The PDK used here is ASAP7 with modified .lib files: the timing, capacitance and power values were changed, while the .lef, .gds and wire RC files are unchanged. All results below are for the modified .lib, and differ from what the original PDK gives.

<file path="config.mk">
export PLATFORM = asap7
export DESIGN_NAME = sel_mux_pipe
export DESIGN_NICKNAME = d
export VERILOG_FILES = /design/src/rtl/sel_mux_pipe.sv
export SDC_FILE = /design/constraint.sdc
export NUM_CORES = 1
export LEC_CHECK = 0
export ABC_AREA = 1
export BUFFER_PORTS_ARGS = -buffer_cell BUFx2_ASAP7_75t_R
export CAP_MARGIN = 20
export CELL_PAD_IN_SITES_DETAIL_PLACEMENT = 0
export CELL_PAD_IN_SITES_GLOBAL_PLACEMENT = 1
export CORE_UTILIZATION = 43
export CORNER = TC
export DETAILED_ROUTE_END_ITERATION = 10
export PLACE_DENSITY = 0.87
export RECOVER_POWER = 100
export SLEW_MARGIN = 20
export SYNTH_ARGS = -nofsm -noshare
export SYNTH_HDL_FRONTEND = slang
export SYNTH_SLANG_ARGS = --single-unit
export TC_NLDM_LIB_FILES = /design/modified/asap7sc7p5t_AO_RVT_TT_nldm_211120.lib /design/modified/asap7sc7p5t_INVBUF_RVT_TT_nldm_220122.lib /design/modified/asap7sc7p5t_OA_RVT_TT_nldm_211120.lib /design/modified/asap7sc7p5t_SIMPLE_RVT_TT_nldm_211120.lib /design/modified/asap7sc7p5t_SEQ_RVT_TT_nldm_220123.lib
export TNS_END_PERCENT = 20
</file>
<file path="constraint.sdc">
# times in ps, capacitances in fF
create_clock -name clk -period 550 [get_ports clk]
set_clock_uncertainty 20 [all_clocks]
set_input_delay 82.5 -clock clk [delete_from_list [all_inputs] [get_ports clk]]
set_output_delay 82.5 -clock clk [all_outputs]
set_load 5 [all_outputs]
</file>
<file path="src/rtl/sel_mux_pipe.sv">
// sel_mux_pipe
// Pipelined N-to-1 selector. The selected word is registered together with its
// select value and handed downstream over a valid/ready handshake. A two-entry
// skid store (main register M plus skid register S) lets in_ready be a pure
// register, so it never depends combinationally on out_ready.
//
// Ports:
//   clk        rising-edge clock
//   rst        asynchronous active-high reset
//   in_valid   upstream word valid
//   in_ready   block can accept (registered, high while skid entry is empty)
//   in_sel     channel to select
//   in_data    packed channels, channel k at [k*WIDTH +: WIDTH]
//   out_valid  out_data/out_ch valid
//   out_ready  downstream accepts
//   out_data   selected word (registered)
//   out_ch     in_sel that produced out_data
//   err        sticky out-of-range select flag
//   err_clr    synchronous clear of err (a coincident new error wins)
module sel_mux_pipe #(
  parameter int WIDTH    = 32,
  parameter int CHANNELS = 4,
  parameter int SEL_W    = 2
) (
  input  logic                      clk,
  input  logic                      rst,
  input  logic                      in_valid,
  output logic                      in_ready,
  input  logic [SEL_W-1:0]          in_sel,
  input  logic [CHANNELS*WIDTH-1:0] in_data,
  output logic                      out_valid,
  input  logic                      out_ready,
  output logic [WIDTH-1:0]          out_data,
  output logic [SEL_W-1:0]          out_ch,
  output logic                      err,
  input  logic                      err_clr
);

  // State encodes {M valid, S valid}.
  typedef enum logic [1:0] {
    ST_EMPTY = 2'b00,
    ST_ONE   = 2'b10,
    ST_FULL  = 2'b11
  } state_t;

  state_t             r_state;
  state_t             w_state_nxt;
  logic               r_in_ready;
  logic               r_err;
  logic [WIDTH-1:0]   r_m_data_p1;
  logic [SEL_W-1:0]   r_m_ch_p1;
  logic [WIDTH-1:0]   r_s_data_p1;
  logic [SEL_W-1:0]   r_s_ch_p1;

  logic               w_in_xfer;
  logic               w_out_xfer;
  logic               w_oor_p0;
  logic [WIDTH-1:0]   w_sel_word_p0;
  logic               w_m_load_in;
  logic               w_m_load_s;
  logic               w_s_load;

  // Out-of-range selects produce an all-zero word; only in-range channels are
  // ever indexed, so the part-select never runs past the packed input.
  function automatic logic [WIDTH-1:0] sel_word(
    input logic [CHANNELS*WIDTH-1:0] data,
    input logic [SEL_W-1:0]          sel
  );
    logic [WIDTH-1:0] w;
    w = '0;
    for (int k = 0; k < CHANNELS; k++) begin
      if (int'(sel) == k) w = data[k*WIDTH +: WIDTH];
    end
    return w;
  endfunction

  function automatic logic sel_out_of_range(input logic [SEL_W-1:0] sel);
    return int'(sel) >= CHANNELS;
  endfunction

  // ---- stage p0: select and handshake decode ----
  assign w_in_xfer     = in_valid && r_in_ready;
  assign w_out_xfer    = out_valid && out_ready;
  assign w_sel_word_p0 = sel_word(in_data, in_sel);
  assign w_oor_p0      = sel_out_of_range(in_sel);

  always_comb begin
    w_state_nxt = r_state;
    w_m_load_in = 1'b0;
    w_m_load_s  = 1'b0;
    w_s_load    = 1'b0;
    case (r_state)
      ST_EMPTY: begin
        if (w_in_xfer) begin
          w_state_nxt = ST_ONE;
          w_m_load_in = 1'b1;
        end
      end
      ST_ONE: begin
        if (w_in_xfer && w_out_xfer) begin
          w_m_load_in = 1'b1;
        end else if (w_in_xfer) begin
          w_state_nxt = ST_FULL;
          w_s_load    = 1'b1;
        end else if (w_out_xfer) begin
          w_state_nxt = ST_EMPTY;
        end
      end
      ST_FULL: begin
        // in_ready is low here, so only the drain path can fire.
        if (w_out_xfer) begin
          w_state_nxt = ST_ONE;
          w_m_load_s  = 1'b1;
        end
      end
      default: w_state_nxt = ST_EMPTY;
    endcase
  end

  // ---- stage p1: registered control ----
  always_ff @(posedge clk or posedge rst) begin
    if (rst) begin
      r_state    <= ST_EMPTY;
      r_in_ready <= 1'b1;
      r_err      <= 1'b0;
    end else begin
      r_state    <= w_state_nxt;
      r_in_ready <= (w_state_nxt != ST_FULL);
      if (w_in_xfer && w_oor_p0) begin
        r_err <= 1'b1;
      end else if (err_clr) begin
        r_err <= 1'b0;
      end
    end
  end

  // M drives the outputs directly, so it is cleared on reset.
  always_ff @(posedge clk or posedge rst) begin
    if (rst) begin
      r_m_data_p1 <= '0;
      r_m_ch_p1   <= '0;
    end else if (w_m_load_in) begin
      r_m_data_p1 <= w_sel_word_p0;
      r_m_ch_p1   <= in_sel;
    end else if (w_m_load_s) begin
      r_m_data_p1 <= r_s_data_p1;
      r_m_ch_p1   <= r_s_ch_p1;
    end
  end

  // S contents are only observed while S is valid.
  always_ff @(posedge clk) begin
    if (w_s_load) begin
      r_s_data_p1 <= w_sel_word_p0;
      r_s_ch_p1   <= in_sel;
    end
  end

  assign in_ready  = r_in_ready;
  assign out_valid = r_state[1];
  assign out_data  = r_m_data_p1;
  assign out_ch    = r_m_ch_p1;
  assign err       = r_err;

endmodule

</file>
<file path="asap7_excerpts/config.mk">
# From asap7/config.mk (excerpt)
# A value set with ?= is a default, which the design's own settings replace.
export DONT_USE_CELLS          = *x1p*_ASAP7* *xp*_ASAP7*
export DONT_USE_CELLS          += SDF* ICG*
export MIN_ROUTING_LAYER       ?= M2
export MIN_CLK_ROUTING_LAYER   ?= M4
export MAX_ROUTING_LAYER       ?= M7
</file>
<file path="asap7_excerpts/tech.lef">
# From asap7/lef/asap7_tech_1x_201209.lef (excerpt)
LAYER M2
  TYPE ROUTING ;
  DIRECTION HORIZONTAL ;
  WIDTH 0.018 ;
  PITCH 0.045 0.036 ;
END M2
LAYER M3
  TYPE ROUTING ;
  DIRECTION VERTICAL ;
  PITCH 0.036 ;
  WIDTH 0.018 ;
END M3
LAYER M4
  TYPE ROUTING ;
  DIRECTION HORIZONTAL ;
  PITCH 0.048 ;
  WIDTH 0.024 ;
END M4
LAYER M5
  TYPE ROUTING ;
  DIRECTION VERTICAL ;
  PITCH 0.048 ;
  WIDTH 0.024 ;
END M5
LAYER M6
  TYPE ROUTING ;
  DIRECTION HORIZONTAL ;
  PITCH 0.064 ;
  WIDTH 0.032 ;
END M6
LAYER M7
  TYPE ROUTING ;
  DIRECTION VERTICAL ;
  PITCH 0.064 ;
  WIDTH 0.032 ;
  TYPE ROUTING ;
  DIRECTION VERTICAL ;
END M7
# From asap7/lef/asap7sc7p5t_28_R_1x_220121a.lef (excerpt)
SITE asap7sc7p5t
  CLASS CORE ;
  SIZE 0.054 BY 0.270 ;
END asap7sc7p5t
</file>
<file path="asap7_excerpts/setRC.tcl">
# From asap7/setRC.tcl (excerpt)
# Resistance in kohm and capacitance in fF, per um of wire. Final timing uses extracted values instead.
set_layer_rc -layer M2 -resistance 4.62311E-02 -capacitance 1.84542E-01
set_layer_rc -layer M3 -resistance 3.63251E-02 -capacitance 1.53955E-01
set_layer_rc -layer M4 -resistance 2.03083E-02 -capacitance 1.89434E-01
set_layer_rc -layer M5 -resistance 1.93005E-02 -capacitance 1.71593E-01
set_layer_rc -layer M6 -resistance 1.18619E-02 -capacitance 1.76146E-01
set_layer_rc -layer M7 -resistance 1.25311E-02 -capacitance 1.47030E-01
set_wire_rc -signal -resistance 3.23151E-02 -capacitance 1.73323E-01
set_wire_rc -clock -resistance 5.13971E-02 -capacitance 1.44549E-01
</file>
<file path="asap7_excerpts/modified/cells.lib">
/* modified .lib: these are not the original PDK's values */
/* An excerpt, not the whole library; the values are the modified ones that the flow read. It holds,
   for a selection of cell families, the type with the most total area after synthesis (run 1). It
   also covers part of the worst setup path after synthesis (run 1). Some of that path's arcs have
   their delay table, with only the index points near the path's slews and loads. Further tables are
   examples, with their first few index points only. Units and nominal conditions, the same in each
   file, are given once. Other cells, attributes and tables are omitted. */
/* /design/modified/asap7sc7p5t_AO_RVT_TT_nldm_211120.lib (modified) */
library (asap7sc7p5t_AO_RVT_TT_nldm_211120) {
  delay_model : table_lookup;
  capacitive_load_unit (1,ff);
  leakage_power_unit : "1pW";
  time_unit : "1ps";
  voltage_unit : "1V";
  nom_voltage : 0.7;
  lu_table_template (delay_template_7x7_x1) {
    variable_1 : input_net_transition;
    variable_2 : total_output_net_capacitance;
  }
  cell (AO21x1_ASAP7_75t_R) {
    area : 0.08748;
    leakage_power () {
      value : 196.559;
    }
    pin (Y) {
      direction : output;
      function : "(A1 * A2) + (B)";
      max_capacitance : 46.08;
    }
    pin (A1) {
      direction : input;
      capacitance : 0.544905;
      rise_capacitance : 0.544905;
      fall_capacitance : 0.536529;
    }
    pin (A2) {
      direction : input;
      capacitance : 0.55862;
      rise_capacitance : 0.55862;
      fall_capacitance : 0.558218;
    }
    pin (B) {
      direction : input;
      capacitance : 0.559322;
      rise_capacitance : 0.55322;
      fall_capacitance : 0.559322;
    }
  }
  cell (AOI21x1_ASAP7_75t_R) {
    area : 0.11664;
    pin (Y) {
      direction : output;
      function : "(!A1 * !B) + (!A2 * !B)";
      max_capacitance : 23.04;
      timing () {
        related_pin : "A1";
        timing_sense : negative_unate;
        timing_type : combinational;
        cell_rise (delay_template_7x7_x1) {
          index_1 ("20, 40");
          index_2 ("5.76, 11.52");
          values ( \
            "43.3892, 72.3039", \
            "49.9972, 79.007" \
          );
        }
      }
    }
    pin (A1) {
      direction : input;
      capacitance : 1.09027;
      rise_capacitance : 1.07685;
      fall_capacitance : 1.09027;
    }
    pin (A2) {
      direction : input;
      capacitance : 0.944023;
      rise_capacitance : 0.944023;
      fall_capacitance : 0.943216;
    }
    pin (B) {
      direction : input;
      capacitance : 1.11168;
      rise_capacitance : 1.11168;
      fall_capacitance : 1.10975;
    }
  }
}
/* /design/modified/asap7sc7p5t_INVBUF_RVT_TT_nldm_220122.lib (modified) */
library (asap7sc7p5t_INVBUF_RVT_TT_nldm_211120) {
  lu_table_template (delay_template_7x7_x1) {
    variable_1 : input_net_transition;
    variable_2 : total_output_net_capacitance;
  }
  cell (BUFx12f_ASAP7_75t_R) {
    area : 0.26244;
    pin (Y) {
      direction : output;
      function : "A";
      max_capacitance : 368.64;
      timing () {
        related_pin : "A";
        timing_sense : positive_unate;
        timing_type : combinational;
        cell_rise (delay_template_7x7_x1) {
          index_1 ("80, 160");
          index_2 ("11.52, 23.04");
          values ( \
            "65.5565, 74.3544", \
            "82.8047, 92.0761" \
          );
        }
      }
    }
    pin (A) {
      direction : input;
      capacitance : 2.22574;
      rise_capacitance : 2.22574;
      fall_capacitance : 2.22434;
    }
  }
  cell (BUFx2_ASAP7_75t_R) {
    area : 0.0729;
    leakage_power () {
      value : 290.587;
    }
    pin (Y) {
      direction : output;
      function : "A";
      max_capacitance : 92.16;
    }
    pin (A) {
      direction : input;
      capacitance : 0.507565;
      rise_capacitance : 0.507565;
      fall_capacitance : 0.507518;
    }
  }
  cell (INVx1_ASAP7_75t_R) {
    area : 0.04374;
    leakage_power () {
      value : 105.387;
    }
    pin (Y) {
      direction : output;
      function : "!A";
      max_capacitance : 46.08;
      timing () {
        related_pin : "A";
        timing_sense : negative_unate;
        timing_type : combinational;
        cell_rise (delay_template_7x7_x1) {
          index_1 ("40, 80, 160");
          index_2 ("5.76, 11.52, 23.04");
          values ( \
            "77.1265, 120.65, 208.05", \
            "104.837, 150.45, 237.448", \
            "144.308, 204.773, 297.234" \
          );
        }
      }
    }
    pin (A) {
      direction : input;
      capacitance : 0.551736;
      rise_capacitance : 0.551736;
      fall_capacitance : 0.551486;
    }
  }
}
/* /design/modified/asap7sc7p5t_OA_RVT_TT_nldm_211120.lib (modified) */
library (asap7sc7p5t_OA_RVT_TT_nldm_211120) {
  lu_table_template (delay_template_7x7_x1) {
    variable_1 : input_net_transition;
    variable_2 : total_output_net_capacitance;
  }
  power_lut_template (power_template_7x7_x1) {
    variable_1 : input_transition_time;
    variable_2 : total_output_net_capacitance;
  }
  cell (OAI21x1_ASAP7_75t_R) {
    area : 0.11664;
    leakage_power () {
      value : 165.3;
    }
    pin (Y) {
      direction : output;
      function : "(!A1 * !A2) + (!B)";
      max_capacitance : 46.08;
      timing () {
        related_pin : "A1";
        timing_sense : negative_unate;
        timing_type : combinational;
        cell_rise (delay_template_7x7_x1) {
          index_1 ("5, 10, 20, 40");
          index_2 ("0.72, 1.44");
          values ( \
            "12.7079, 16.2131", \
            "14.5738, 18.1142", \
            "18.4441, 22.1683", \
            "23.9765, 28.8921" \
          );
        }
      }
      internal_power () {
        related_pin : "B";
        when : "(!A1 * A2)";
        rise_power (power_template_7x7_x1) {
          index_1 ("5, 10");
          index_2 ("0.72, 1.44, 2.88");
          values ( \
            "0.391018, 0.395218, 0.401966", \
            "0.379629, 0.387235, 0.389999" \
          );
        }
      }
    }
    pin (A1) {
      direction : input;
      capacitance : 0.967788;
      rise_capacitance : 0.967788;
      fall_capacitance : 0.954434;
    }
    pin (A2) {
      direction : input;
      capacitance : 0.828672;
      rise_capacitance : 0.828672;
      fall_capacitance : 0.828607;
    }
    pin (B) {
      direction : input;
      capacitance : 1.0881;
      rise_capacitance : 1.08624;
      fall_capacitance : 1.0881;
    }
  }
}
/* /design/modified/asap7sc7p5t_SIMPLE_RVT_TT_nldm_211120.lib (modified) */
library (asap7sc7p5t_SIMPLE_RVT_TT_nldm_211120) {
  lu_table_template (delay_template_7x7_x1) {
    variable_1 : input_net_transition;
    variable_2 : total_output_net_capacitance;
  }
  power_lut_template (power_template_7x7_x1) {
    variable_1 : input_transition_time;
    variable_2 : total_output_net_capacitance;
  }
  cell (NAND2x1_ASAP7_75t_R) {
    area : 0.08748;
    pin (Y) {
      direction : output;
      function : "(!A) + (!B)";
      max_capacitance : 46.08;
      timing () {
        related_pin : "A";
        timing_sense : negative_unate;
        timing_type : combinational;
        cell_fall (delay_template_7x7_x1) {
          index_1 ("80, 160, 320");
          index_2 ("0.72, 1.44");
          values ( \
            "20.5194, 25.8463", \
            "24.0583, 31.6102", \
            "24.8487, 36.0238" \
          );
        }
      }
    }
    pin (A) {
      direction : input;
      capacitance : 0.81195;
      rise_capacitance : 0.81195;
      fall_capacitance : 0.782256;
    }
    pin (B) {
      direction : input;
      capacitance : 0.812071;
      rise_capacitance : 0.810851;
      fall_capacitance : 0.812071;
    }
  }
  cell (NAND2x2_ASAP7_75t_R) {
    area : 0.1458;
    pin (Y) {
      direction : output;
      function : "(!A) + (!B)";
      max_capacitance : 92.16;
      timing () {
        related_pin : "B";
        timing_sense : negative_unate;
        timing_type : combinational;
        cell_fall (delay_template_7x7_x1) {
          index_1 ("40, 80");
          index_2 ("1.44, 2.88");
          values ( \
            "16.4327, 21.5035", \
            "20.3962, 27.1696" \
          );
        }
      }
    }
    pin (A) {
      direction : input;
      capacitance : 1.57608;
      rise_capacitance : 1.57608;
      fall_capacitance : 1.51498;
    }
    pin (B) {
      direction : input;
      capacitance : 1.67241;
      rise_capacitance : 1.67127;
      fall_capacitance : 1.67241;
    }
  }
  cell (NAND3x1_ASAP7_75t_R) {
    area : 0.16038;
    leakage_power () {
      value : 231.632;
    }
    pin (Y) {
      direction : output;
      function : "(!A) + (!B) + (!C)";
      max_capacitance : 46.08;
      internal_power () {
        related_pin : "C";
        rise_power (power_template_7x7_x1) {
          index_1 ("5, 10");
          index_2 ("0.72, 1.44");
          values ( \
            "0.557244, 0.557189", \
            "0.546703, 0.549332" \
          );
        }
      }
    }
    pin (A) {
      direction : input;
      capacitance : 1.06074;
      rise_capacitance : 1.05984;
      fall_capacitance : 1.06074;
    }
    pin (B) {
      direction : input;
      capacitance : 1.03347;
      rise_capacitance : 1.03347;
      fall_capacitance : 0.989879;
    }
    pin (C) {
      direction : input;
      capacitance : 0.99056;
      rise_capacitance : 0.99056;
      fall_capacitance : 0.942852;
    }
  }
  cell (NOR3x1_ASAP7_75t_R) {
    area : 0.16038;
    leakage_power () {
      value : 112.423;
    }
    pin (Y) {
      direction : output;
      function : "(!A * !B * !C)";
      max_capacitance : 46.08;
      timing () {
        related_pin : "A";
        timing_sense : negative_unate;
        timing_type : combinational;
        cell_rise (delay_template_7x7_x1) {
          index_1 ("5, 10");
          index_2 ("0.72, 1.44");
          values ( \
            "11.0877, 14.7028", \
            "12.7172, 16.4326" \
          );
        }
      }
    }
    pin (A) {
      direction : input;
      capacitance : 1.15794;
      rise_capacitance : 1.15794;
      fall_capacitance : 1.15523;
    }
    pin (B) {
      direction : input;
      capacitance : 1.12482;
      rise_capacitance : 1.07973;
      fall_capacitance : 1.12482;
    }
    pin (C) {
      direction : input;
      capacitance : 1.08698;
      rise_capacitance : 1.03712;
      fall_capacitance : 1.08698;
    }
  }
  cell (OR2x6_ASAP7_75t_R) {
    area : 0.17496;
    leakage_power () {
      value : 574.897;
    }
    pin (Y) {
      direction : output;
      function : "(A) + (B)";
      max_capacitance : 184.32;
      timing () {
        related_pin : "A";
        timing_sense : positive_unate;
        timing_type : combinational;
        cell_rise (delay_template_7x7_x1) {
          index_1 ("5, 10, 20");
          index_2 ("2.88, 5.76, 11.52");
          values ( \
            "22.0929, 25.1833, 30.412", \
            "23.991, 27.0757, 32.2952", \
            "28.049, 31.1061, 36.2808" \
          );
        }
      }
    }
    pin (A) {
      direction : input;
      capacitance : 0.691397;
      rise_capacitance : 0.691397;
      fall_capacitance : 0.690975;
    }
    pin (B) {
      direction : input;
      capacitance : 0.681986;
      rise_capacitance : 0.666937;
      fall_capacitance : 0.681986;
    }
  }
  cell (TIEHIx1_ASAP7_75t_R) {
    area : 0.04374;
    leakage_power () {
      value : 1.56953;
    }
    pin (H) {
      direction : output;
      function : "1";
    }
  }
}
/* /design/modified/asap7sc7p5t_SEQ_RVT_TT_nldm_220123.lib (modified) */
library (asap7sc7p5t_SEQ_RVT_TT_nldm_220123) {
  lu_table_template (delay_template_7x7) {
    variable_1 : input_net_transition;
    variable_2 : total_output_net_capacitance;
  }
  power_lut_template (passive_power_template_7x1) {
    variable_1 : input_transition_time;
  }
  cell (DFFASRHQNx1_ASAP7_75t_R) {
    area : 0.37908;
    leakage_power () {
      value : 369.35;
    }
    pin (QN) {
      direction : output;
      function : "IQN";
      max_capacitance : 46.08;
      timing () {
        related_pin : "CLK";
        timing_sense : non_unate;
        timing_type : rising_edge;
        cell_fall (delay_template_7x7) {
          index_1 ("5, 10, 20");
          index_2 ("0.72, 1.44, 2.88, 5.76");
          values ( \
            "93.123, 103.477, 119.645, 143.549", \
            "96.1695, 106.547, 122.723, 146.627", \
            "102.146, 112.526, 128.705, 152.613" \
          );
        }
      }
    }
    pin (CLK) {
      direction : input;
      capacitance : 0.444383;
      rise_capacitance : 0.444383;
      fall_capacitance : 0.442652;
      internal_power () {
        when : "(!D * !RESETN * !SETN * !QN)";
        rise_power (passive_power_template_7x1) {
          index_1 ("5, 10, 20");
          values ( \
            "0.320417, 0.31693, 0.311074" \
          );
        }
      }
    }
    pin (D) {
      direction : input;
      capacitance : 0.539212;
      rise_capacitance : 0.539212;
      fall_capacitance : 0.536405;
    }
    pin (RESETN) {
      direction : input;
      capacitance : 0.710198;
      rise_capacitance : 0.710198;
      fall_capacitance : 0.707831;
    }
    pin (SETN) {
      direction : input;
      capacitance : 1.03627;
      rise_capacitance : 1.03415;
      fall_capacitance : 1.03627;
    }
    ff (IQN,IQNN) {
      clear : "!SETN";
      clocked_on : "CLK";
      next_state : "!D";
      preset : "!RESETN";
    }
  }
}
</file>
The following results are with the modified .lib, not the original.
The excerpt's cells in the synthesized netlist (run 1)
- instances and area (cell type ; number ; area (um^2)):
    OAI21x1 ; 166 ; 19.362
    DFFASRHQNx1 ; 37 ; 14.026
    NAND3x1 ; 64 ; 10.264
    NAND2x1 ; 105 ; 9.185
    NOR3x1 ; 32 ; 5.132
    NAND2x2 ; 31 ; 4.520
    INVx1 ; 71 ; 3.106
    BUFx2 ; 24 ; 1.750
    BUFx12f ; 5 ; 1.312
    AO21x1 ; 3 ; 0.262
    OR2x6 ; 1 ; 0.175
    AOI21x1 ; 1 ; 0.117
    TIEHIx1 ; 1 ; 0.044
    other types (13) ; 65 ; 13.297
    total ; 606 ; 82.552

Cell delays on the worst setup path before layout (run 1)
No wires, ideal clock.
- path type: reg-to-reg
- launch clock arrival: 0.0 ps
- arcs (cell type ; arc ; edge in and out ; input slew (ps) ; fanout ; load (fF) ; cell delay (ps)):
    DFFASRHQNx1 ; CLK->QN ; rise->fall ; 0.0 ; 3 ; 2.02 ; 107.0
    INVx1 ; A->Y ; fall->rise ; 56.9 ; 2 ; 5.81 ; 89.3
    NAND2x1 ; A->Y ; rise->fall ; 117.2 ; 1 ; 1.09 ; 25.4
    AOI21x1 ; A1->Y ; fall->rise ; 29.2 ; 7 ; 9.92 ; 67.3
    BUFx12f ; A->Y ; rise->rise ; 121.2 ; 10 ; 16.71 ; 78.5
    NAND2x2 ; B->Y ; rise->fall ; 40.1 ; 1 ; 0.95 ; 14.7
    OAI21x1 ; A1->Y ; fall->rise ; 16.7 ; 1 ; 0.54 ; 16.3
- arrival time: 398.5 ps
- required time: 479.3 ps
- slack: 80.8 ps

The following results are with the modified .lib, not the original.
==> qor.csv, run 1 <==
stage;metric;value;unit
worst_setup_path;r2r-start;in_ready;
worst_setup_path;crit_chain;INVx3 > NAND3x1 > NOR2x2 > BUFx6f > OAI21x1 > BUFx2 > OAI21x1;
timing;rsz0062_at_grt;false;
worst_setup_path;cp.required;635;ps
clock_tree;cts_sinks;71;
cells_and_area;instances_no_fill;1076;
detailed_routing;finalWirelength;1900;um
timing;max_freq;1980;MHz
worst_hold_path;hp-class;input pin to register;
die;coreArea;190;um^2
die;die-area;251;um^2
synth;synth_most_common_cell;OAI21x1;
synth;synth_top_flop_cell;DFFASRHQNx1;
synth;avgSynthCellArea;0.136;um^2
timing;timing.final.ws_setup;44.4;ps
placed_design;numPortBuffers;169;
worst_setup_path;cp_common_cell;OAI21x1;
placed_design;gp_congestion;0.540;
detailed_routing;antenna_left;0;
worst_setup_path;crit_arrival;590;ps
die;initial_core_util;0.434;
worst_setup_path;r2r_cells;7;
cells_and_area;syn2layout_area_growth;35.1;%
cells_and_area;fillerInstances;1020;
cells_and_area;diodes;0;
worst_setup_path;reg2reg_to;r_s_data_p1[15];
global_routing;grt_max_degree;35;
synth;yosys_warnings;1;
worst_setup_path;cp_slowest_cell;DFFASRHQNx1;
timing;hold_viol_final;0;
global_routing;grt_pass1_vias;6722;
placed_design;post-place-cells;894;
die;die_h;15.9;um
worst_setup_path;critPathLaunch;in_ready;
worst_setup_path;start_kind;register;
detailed_routing;dr.pass1.iters;3;
worst_setup_path;reg2reg_slack;44;ps
run_status;violations;max-slew violations;
synth;synthArstFlopShare;0.521;
synth;netlist_area;82.6;um^2
placed_design;pre_cts_ws;86.3;ps
worst_setup_path;cpPeakStageDelay;137;ps
detailed_routing;drcViolationCount;0;
pwr;total_power;0.000925;W
synth;ys_seq_area_frac;0.290;
pwr;leakage;148;nW
synth;yosysTopAreaCell;OAI21x1;
flow_run;drv_cap;0;
clock_tree;insertion_delay;130;ps
worst_setup_path;critPathKind;register to register;
synth;synth_cell_types;26;
clock_tree;cts_htree_levels;3;
cells_and_area;drive_above_1_share;0.426;
die;ios;172;
detailed_routing;wl_per_cell;1.77;um
timing;drv_slew;24;
clock_tree;path_clk_slew;46;ps
synth;ys_seq_elements;71;
clock_tree;cts-root-buf;BUFx4;
timing;hold_ws;7.23;ps
global_routing;grt_usage;0.0975;
clock_tree;cts_setup_buffers;0;
placed_design;hpwl;1360;um
timing;setup_violations;0;
clock_tree;post_cts_resized;0;
synth;syn-instance-count;606;
pwr;worst_ir_drop_vdd;2.57;mV
timing;slew_headroom;-0.268;
synth;synth_top_area_share;0.235;
global_routing;overflow;0;
cells_and_area;final_nets;1104;
worst_setup_path;crit_path_end_kind;register;
clock_tree;cts_inserted_buffers;9;
global_routing;grt_pass1_wl;3140;um
timing;setup_tns;0;ps
worst_setup_path;crit_end;r_s_data_p1[15];
clock_tree;cts_buffer_depth;2;
synth;synth.area.top_cells;OAI21x1 (23%), DFFASRHQNx1 (17%), NAND3x1 (12%);
die;die_w;15.9;um
detailed_routing;dr_total_vias;6508;
worst_setup_path;cp_max_fo;20;
run_status;status;finished, violations left;
detailed_routing;drt_iter0_drc;47;
detailed_routing;vias_per_cell;6.05;
die;num_rows;51;
timing;period_minus_slack;506;ps
synth;synthTopCellsByCount;OAI21x1 (166), NAND2x1 (105), INVx1 (71);
timing;fin_crit_sh;0.919;
pwr;power.density;8290;nW/um^2
timing;tightestPinTransition;406;ps
clock_tree;cts_tree;built;
sequential cells by signal, summed over array words and instances, names as in the netlist:
name,flops
out_ch,2
r_state,2
out_data,32
r_s_data_p1,32
r_s_ch_p1,2
in_ready,1
area by class of cell:
class                   instances  area [um^2]  area share
flip-flops and latches         71         23.9       0.215
well taps                     102         2.97      0.0267
clock inverters                 3        0.248     0.00222
inverters                      75         3.43      0.0307
multi-input cells             412         50.1       0.449
repair buffers                362         27.3       0.245
clock buffers                  13         1.84      0.0165
tie cells                      38         1.66      0.0149
metrics by stage:
stage	cell area [um^2]	utilization
floorplan	84.1	-
global placement	97.7	0.513
CTS	112	0.588
global route	112	0.586
finish	112	0.586
detailed placement	97.7	0.513
how the worst min path moves through the flow:
stage	start	to	slack [ps]	cells past startpoint
2_1_floorplan	r_s_data_p1[0]	r_s_data_p1[0]	67	1
3_3_place_gp	r_s_data_p1[11]	r_s_data_p1[11]	69	1
3_5_place_dp	r_s_data_p1[20]	r_s_data_p1[20]	70	1
4_1_cts	in_valid	in_ready	7	4
5_1_grt	in_valid	in_ready	-0.4	4
6_report	in_valid	in_ready	7	4
worst max-delay path, delay by kind of cell, from the launching register on:
family,cells,cell delay [ps]
AND/OR/NAND/NOR,2,104
AO/OA/AOI/OAI,2,36
buffers and inverters,3,176
flip-flops,1,137
metal layers:
metal	track usage	vias up	wire, um
M6	0	0	0
M5	0.0344	0	103
M2	0.200	3447	661
M1	-	2653	-
M3	0.209	301	977
M4	0.0299	107	161
M7	0	-	0
cell families after synthesis:
| group | share of synthesized area |
|---|---|
| AOI/OAI and AO/OA | 0.239 |
| buffers and inverters | 0.100 |
| DFF | 0.290 |
| other | 0.00106 |
| and+or+nand+nor | 0.370 |
cell usage in the layout (no fill, tap or decap):
cell type / instances
BUFx6f: 9
INVx1: 72
INVx3: 3
AOI21x1: 1
DFFHQNx1: 34
TIELOx1: 1
NAND2x2: 31
TIEHIx1: 37
NAND3x2: 1
BUFx4: 9
AO21x1: 3
NOR2x2: 1
BUFx2: 337
NOR2x1: 6
BUFx24: 1
NAND2x1: 105
NOR3x1: 32
INVx5: 3
BUFx3: 16
OAI21x1: 166
OR2x6: 1
BUFx10: 2
BUFx5: 1
DFFASRHQNx1: 37
NAND3x1: 65
where the power goes:
group / internal, W / switching, W / total, W
logic: 0.000208 / 0.000220 / 0.000428
clock network: 0.000123 / 0.0000560 / 0.000179
registers: 0.000288 / 0.0000297 / 0.000318
total: 0.000619 / 0.000306 / 0.000925
timing repair:
action,4_1_cts,5_1_grt
endpoints found under the setup margin,0,0
hold endpoints to repair,90,0
hold buffers,166,0
Note: power is estimated with default switching activity, not from simulation.
==> inputs of run 2 (changes only) <==
Settings changed: CELL_PAD_IN_SITES_DETAIL_PLACEMENT 0 to 1.
The following results are with the modified .lib, not the original.
==> run 2 against run 1 <==
The flow still finishes with violations (max-slew violations). Clock-buffer cell count stayed put. Via count rose by 4.7%. Cell count is the same. Clock power down 15%. Non-clock buffer count is the same. First-iteration DRC count up 89%. Setup slack got worse by 20 ps. Critical path type unchanged. Critical endpoint is now out_data[15].
==> qor.csv, run 2 (synthesis gave the netlist of run 1 again) <==
stage;metric;value;unit
run_status;status;finished, violations left;
run_status;violations;max-slew violations;
global_routing;grt_pass1_wl;3720;um
die;coreArea;190;um^2
detailed_routing;wl_per_cell;2.21;um
clock_tree;cts_htree_levels;3;
timing;tightestPinTransition;415;ps
clock_tree;insertion_delay;130;ps
cells_and_area;final_nets;1104;
cells_and_area;drive_above_1_share;0.426;
timing;fin_crit_sh;0.956;
die;die_h;15.9;um
timing;setup_violations;0;
detailed_routing;drt_iter0_drc;89;
cells_and_area;syn2layout_area_growth;34.9;%
worst_setup_path;critPathKind;register to register;
pwr;leakage;146;nW
flow_run;drv_cap;0;
detailed_routing;dr_total_vias;6812;
die;initial_core_util;0.434;
cells_and_area;final_area;111;um^2
die;num_rows;51;
clock_tree;cts_tree;built;
timing;drv_slew;24;
worst_setup_path;crit_path_end_kind;register;
pwr;power.density;8150;nW/um^2
timing;setup_tns;0;ps
timing;rsz0062_at_grt;false;
worst_setup_path;crit_family;buffers and inverters;
detailed_routing;dr.pass1.iters;4;
worst_setup_path;cpPeakStageDelay;156;ps
worst_setup_path;start_kind;register;
placed_design;numPortBuffers;169;
clock_tree;path_clk_slew;46;ps
clock_tree;cts_sinks;71;
pwr;total_power;0.000907;W
clock_tree;cts-root-buf;BUFx4;
placed_design;post-place-cells;894;
global_routing;grt_max_degree;35;
cells_and_area;layout_common_cells;BUFx2 (338), OAI21x1 (166), NAND2x1 (105), INVx1 (73), NAND3x1 (64);
cells_and_area;layout_commonest_cell;BUFx2;
worst_setup_path;cp_max_fo;16;
worst_setup_path;crit_chain;INVx1 > NAND2x1 > AOI21x1 > BUFx3 > NAND2x2 > OAI21x1;
placed_design;hpwl;1520;um
worst_setup_path;cp.required;629;ps
die;die_w;15.9;um
timing;hold_viol_final;0;
clock_tree;cts_setup_buffers;0;
timing;max_freq;1900;MHz
global_routing;grt_usage;0.119;
timing;slew_headroom;-0.298;
detailed_routing;finalWirelength;2380;um
detailed_routing;drcViolationCount;0;
worst_hold_path;hp-class;input pin to register;
placed_design;dpl_cell_area;97.7;um^2
cells_and_area;instances_no_fill;1076;
clock_tree;cts_inserted_buffers;9;
cells_and_area;diodes;0;
worst_setup_path;cp_num_buf_inv;2;
worst_setup_path;crit_arrival;604;ps
timing;period_minus_slack;526;ps
detailed_routing;antenna_left;0;
cells_and_area;fillerInstances;1488;
detailed_routing;vias_per_cell;6.33;
die;ios;172;
pwr;worst_ir_drop_vdd;2.23;mV
placed_design;gp_congestion;0.540;
global_routing;grt_pass1_vias;7224;
clock_tree;cts_buffer_depth;2;
global_routing;overflow;0;
worst_setup_path;cp_slowest_cell;DFFASRHQNx1;
die;die-area;251;um^2
-- run 2: cell types whose count changed in the layout (fill, tap and decap cells not counted) --
| cell | delta |
|---|---|
| BUFx4f | +1 |
| INVx5 | +1 |
| BUFx2 | +1 |
| BUFx24 | -1 |
| INVx3 | -2 |
| INVx1 | +1 |
| NAND3x2 | +1 |
| NAND3x1 | -1 |
| BUFx3 | -1 |
-- run 2: routing by layer --
layer,wire (um),vias up,GRT usage
M5,105,0,0.0327
M3,1330,321,0.282
M7,0,-,0
M2,758,3736,0.222
M1,-,2652,-
M6,0,0,0
M4,189,103,0.0342
-- run 2: timing repair --
action | CTS | global route
hold endpoints to repair | 90 | 0
hold buffers | 166 | 0
resized for setup | 0 | 0
-- run 2: worst paths after layout --
check                           startpoint  cells after the start  slack, ps               to
min in group asynchronous              rst                      4         75      out_data[5]
max                             r_state[0]                      6         24     out_data[15]
max reg2reg                     r_state[0]                      6         24     out_data[15]
max in group asynchronous              rst                      5        155     out_data[17]
min reg2reg                r_s_data_p1[17]                      1         69  r_s_data_p1[17]
min                               in_valid                      4         12         in_ready
-- run 2: power by group --
group / switching (W) / internal, W
Combinational: 0.000227 / 0.000208
Sequential: 0.0000317 / 0.000288
Clock: 0.0000563 / 0.0000963
-- run 2: area by class of cell --
type,instances,area [um^2],area share
clock buffer,13,1.52,0.0136
clock inverter,3,0.277,0.00249
inverter,75,3.40,0.0305
multi-input combinational,412,50.3,0.451
sequential,71,23.9,0.215
tap,102,2.97,0.0267
tie,38,1.66,0.0149
timing repair buffer,362,27.3,0.245
-- run 2: worst reg2reg max path, stage by stage (launching register included) --
cell and delay, ps:
DFFASRHQNx1 156, INVx1 75, NAND2x1 28, AOI21x1 28, BUFx3 120, NAND2x2 41
OAI21x1 25
-- run 2: per-stage QoR --
step | worst slack [ps] | hold slack (ps) | util
final | 24.3 | 11.9 | 0.585
after global routing | 13.2 | 7.01 | 0.585
after CTS | 46.4 | 7.36 | 0.586
after detailed placement | 81.8 | 70.3 | 0.513
after global placement | 89.4 | 69.5 | 0.513
after floorplan | 80.8 | 67.4 | -
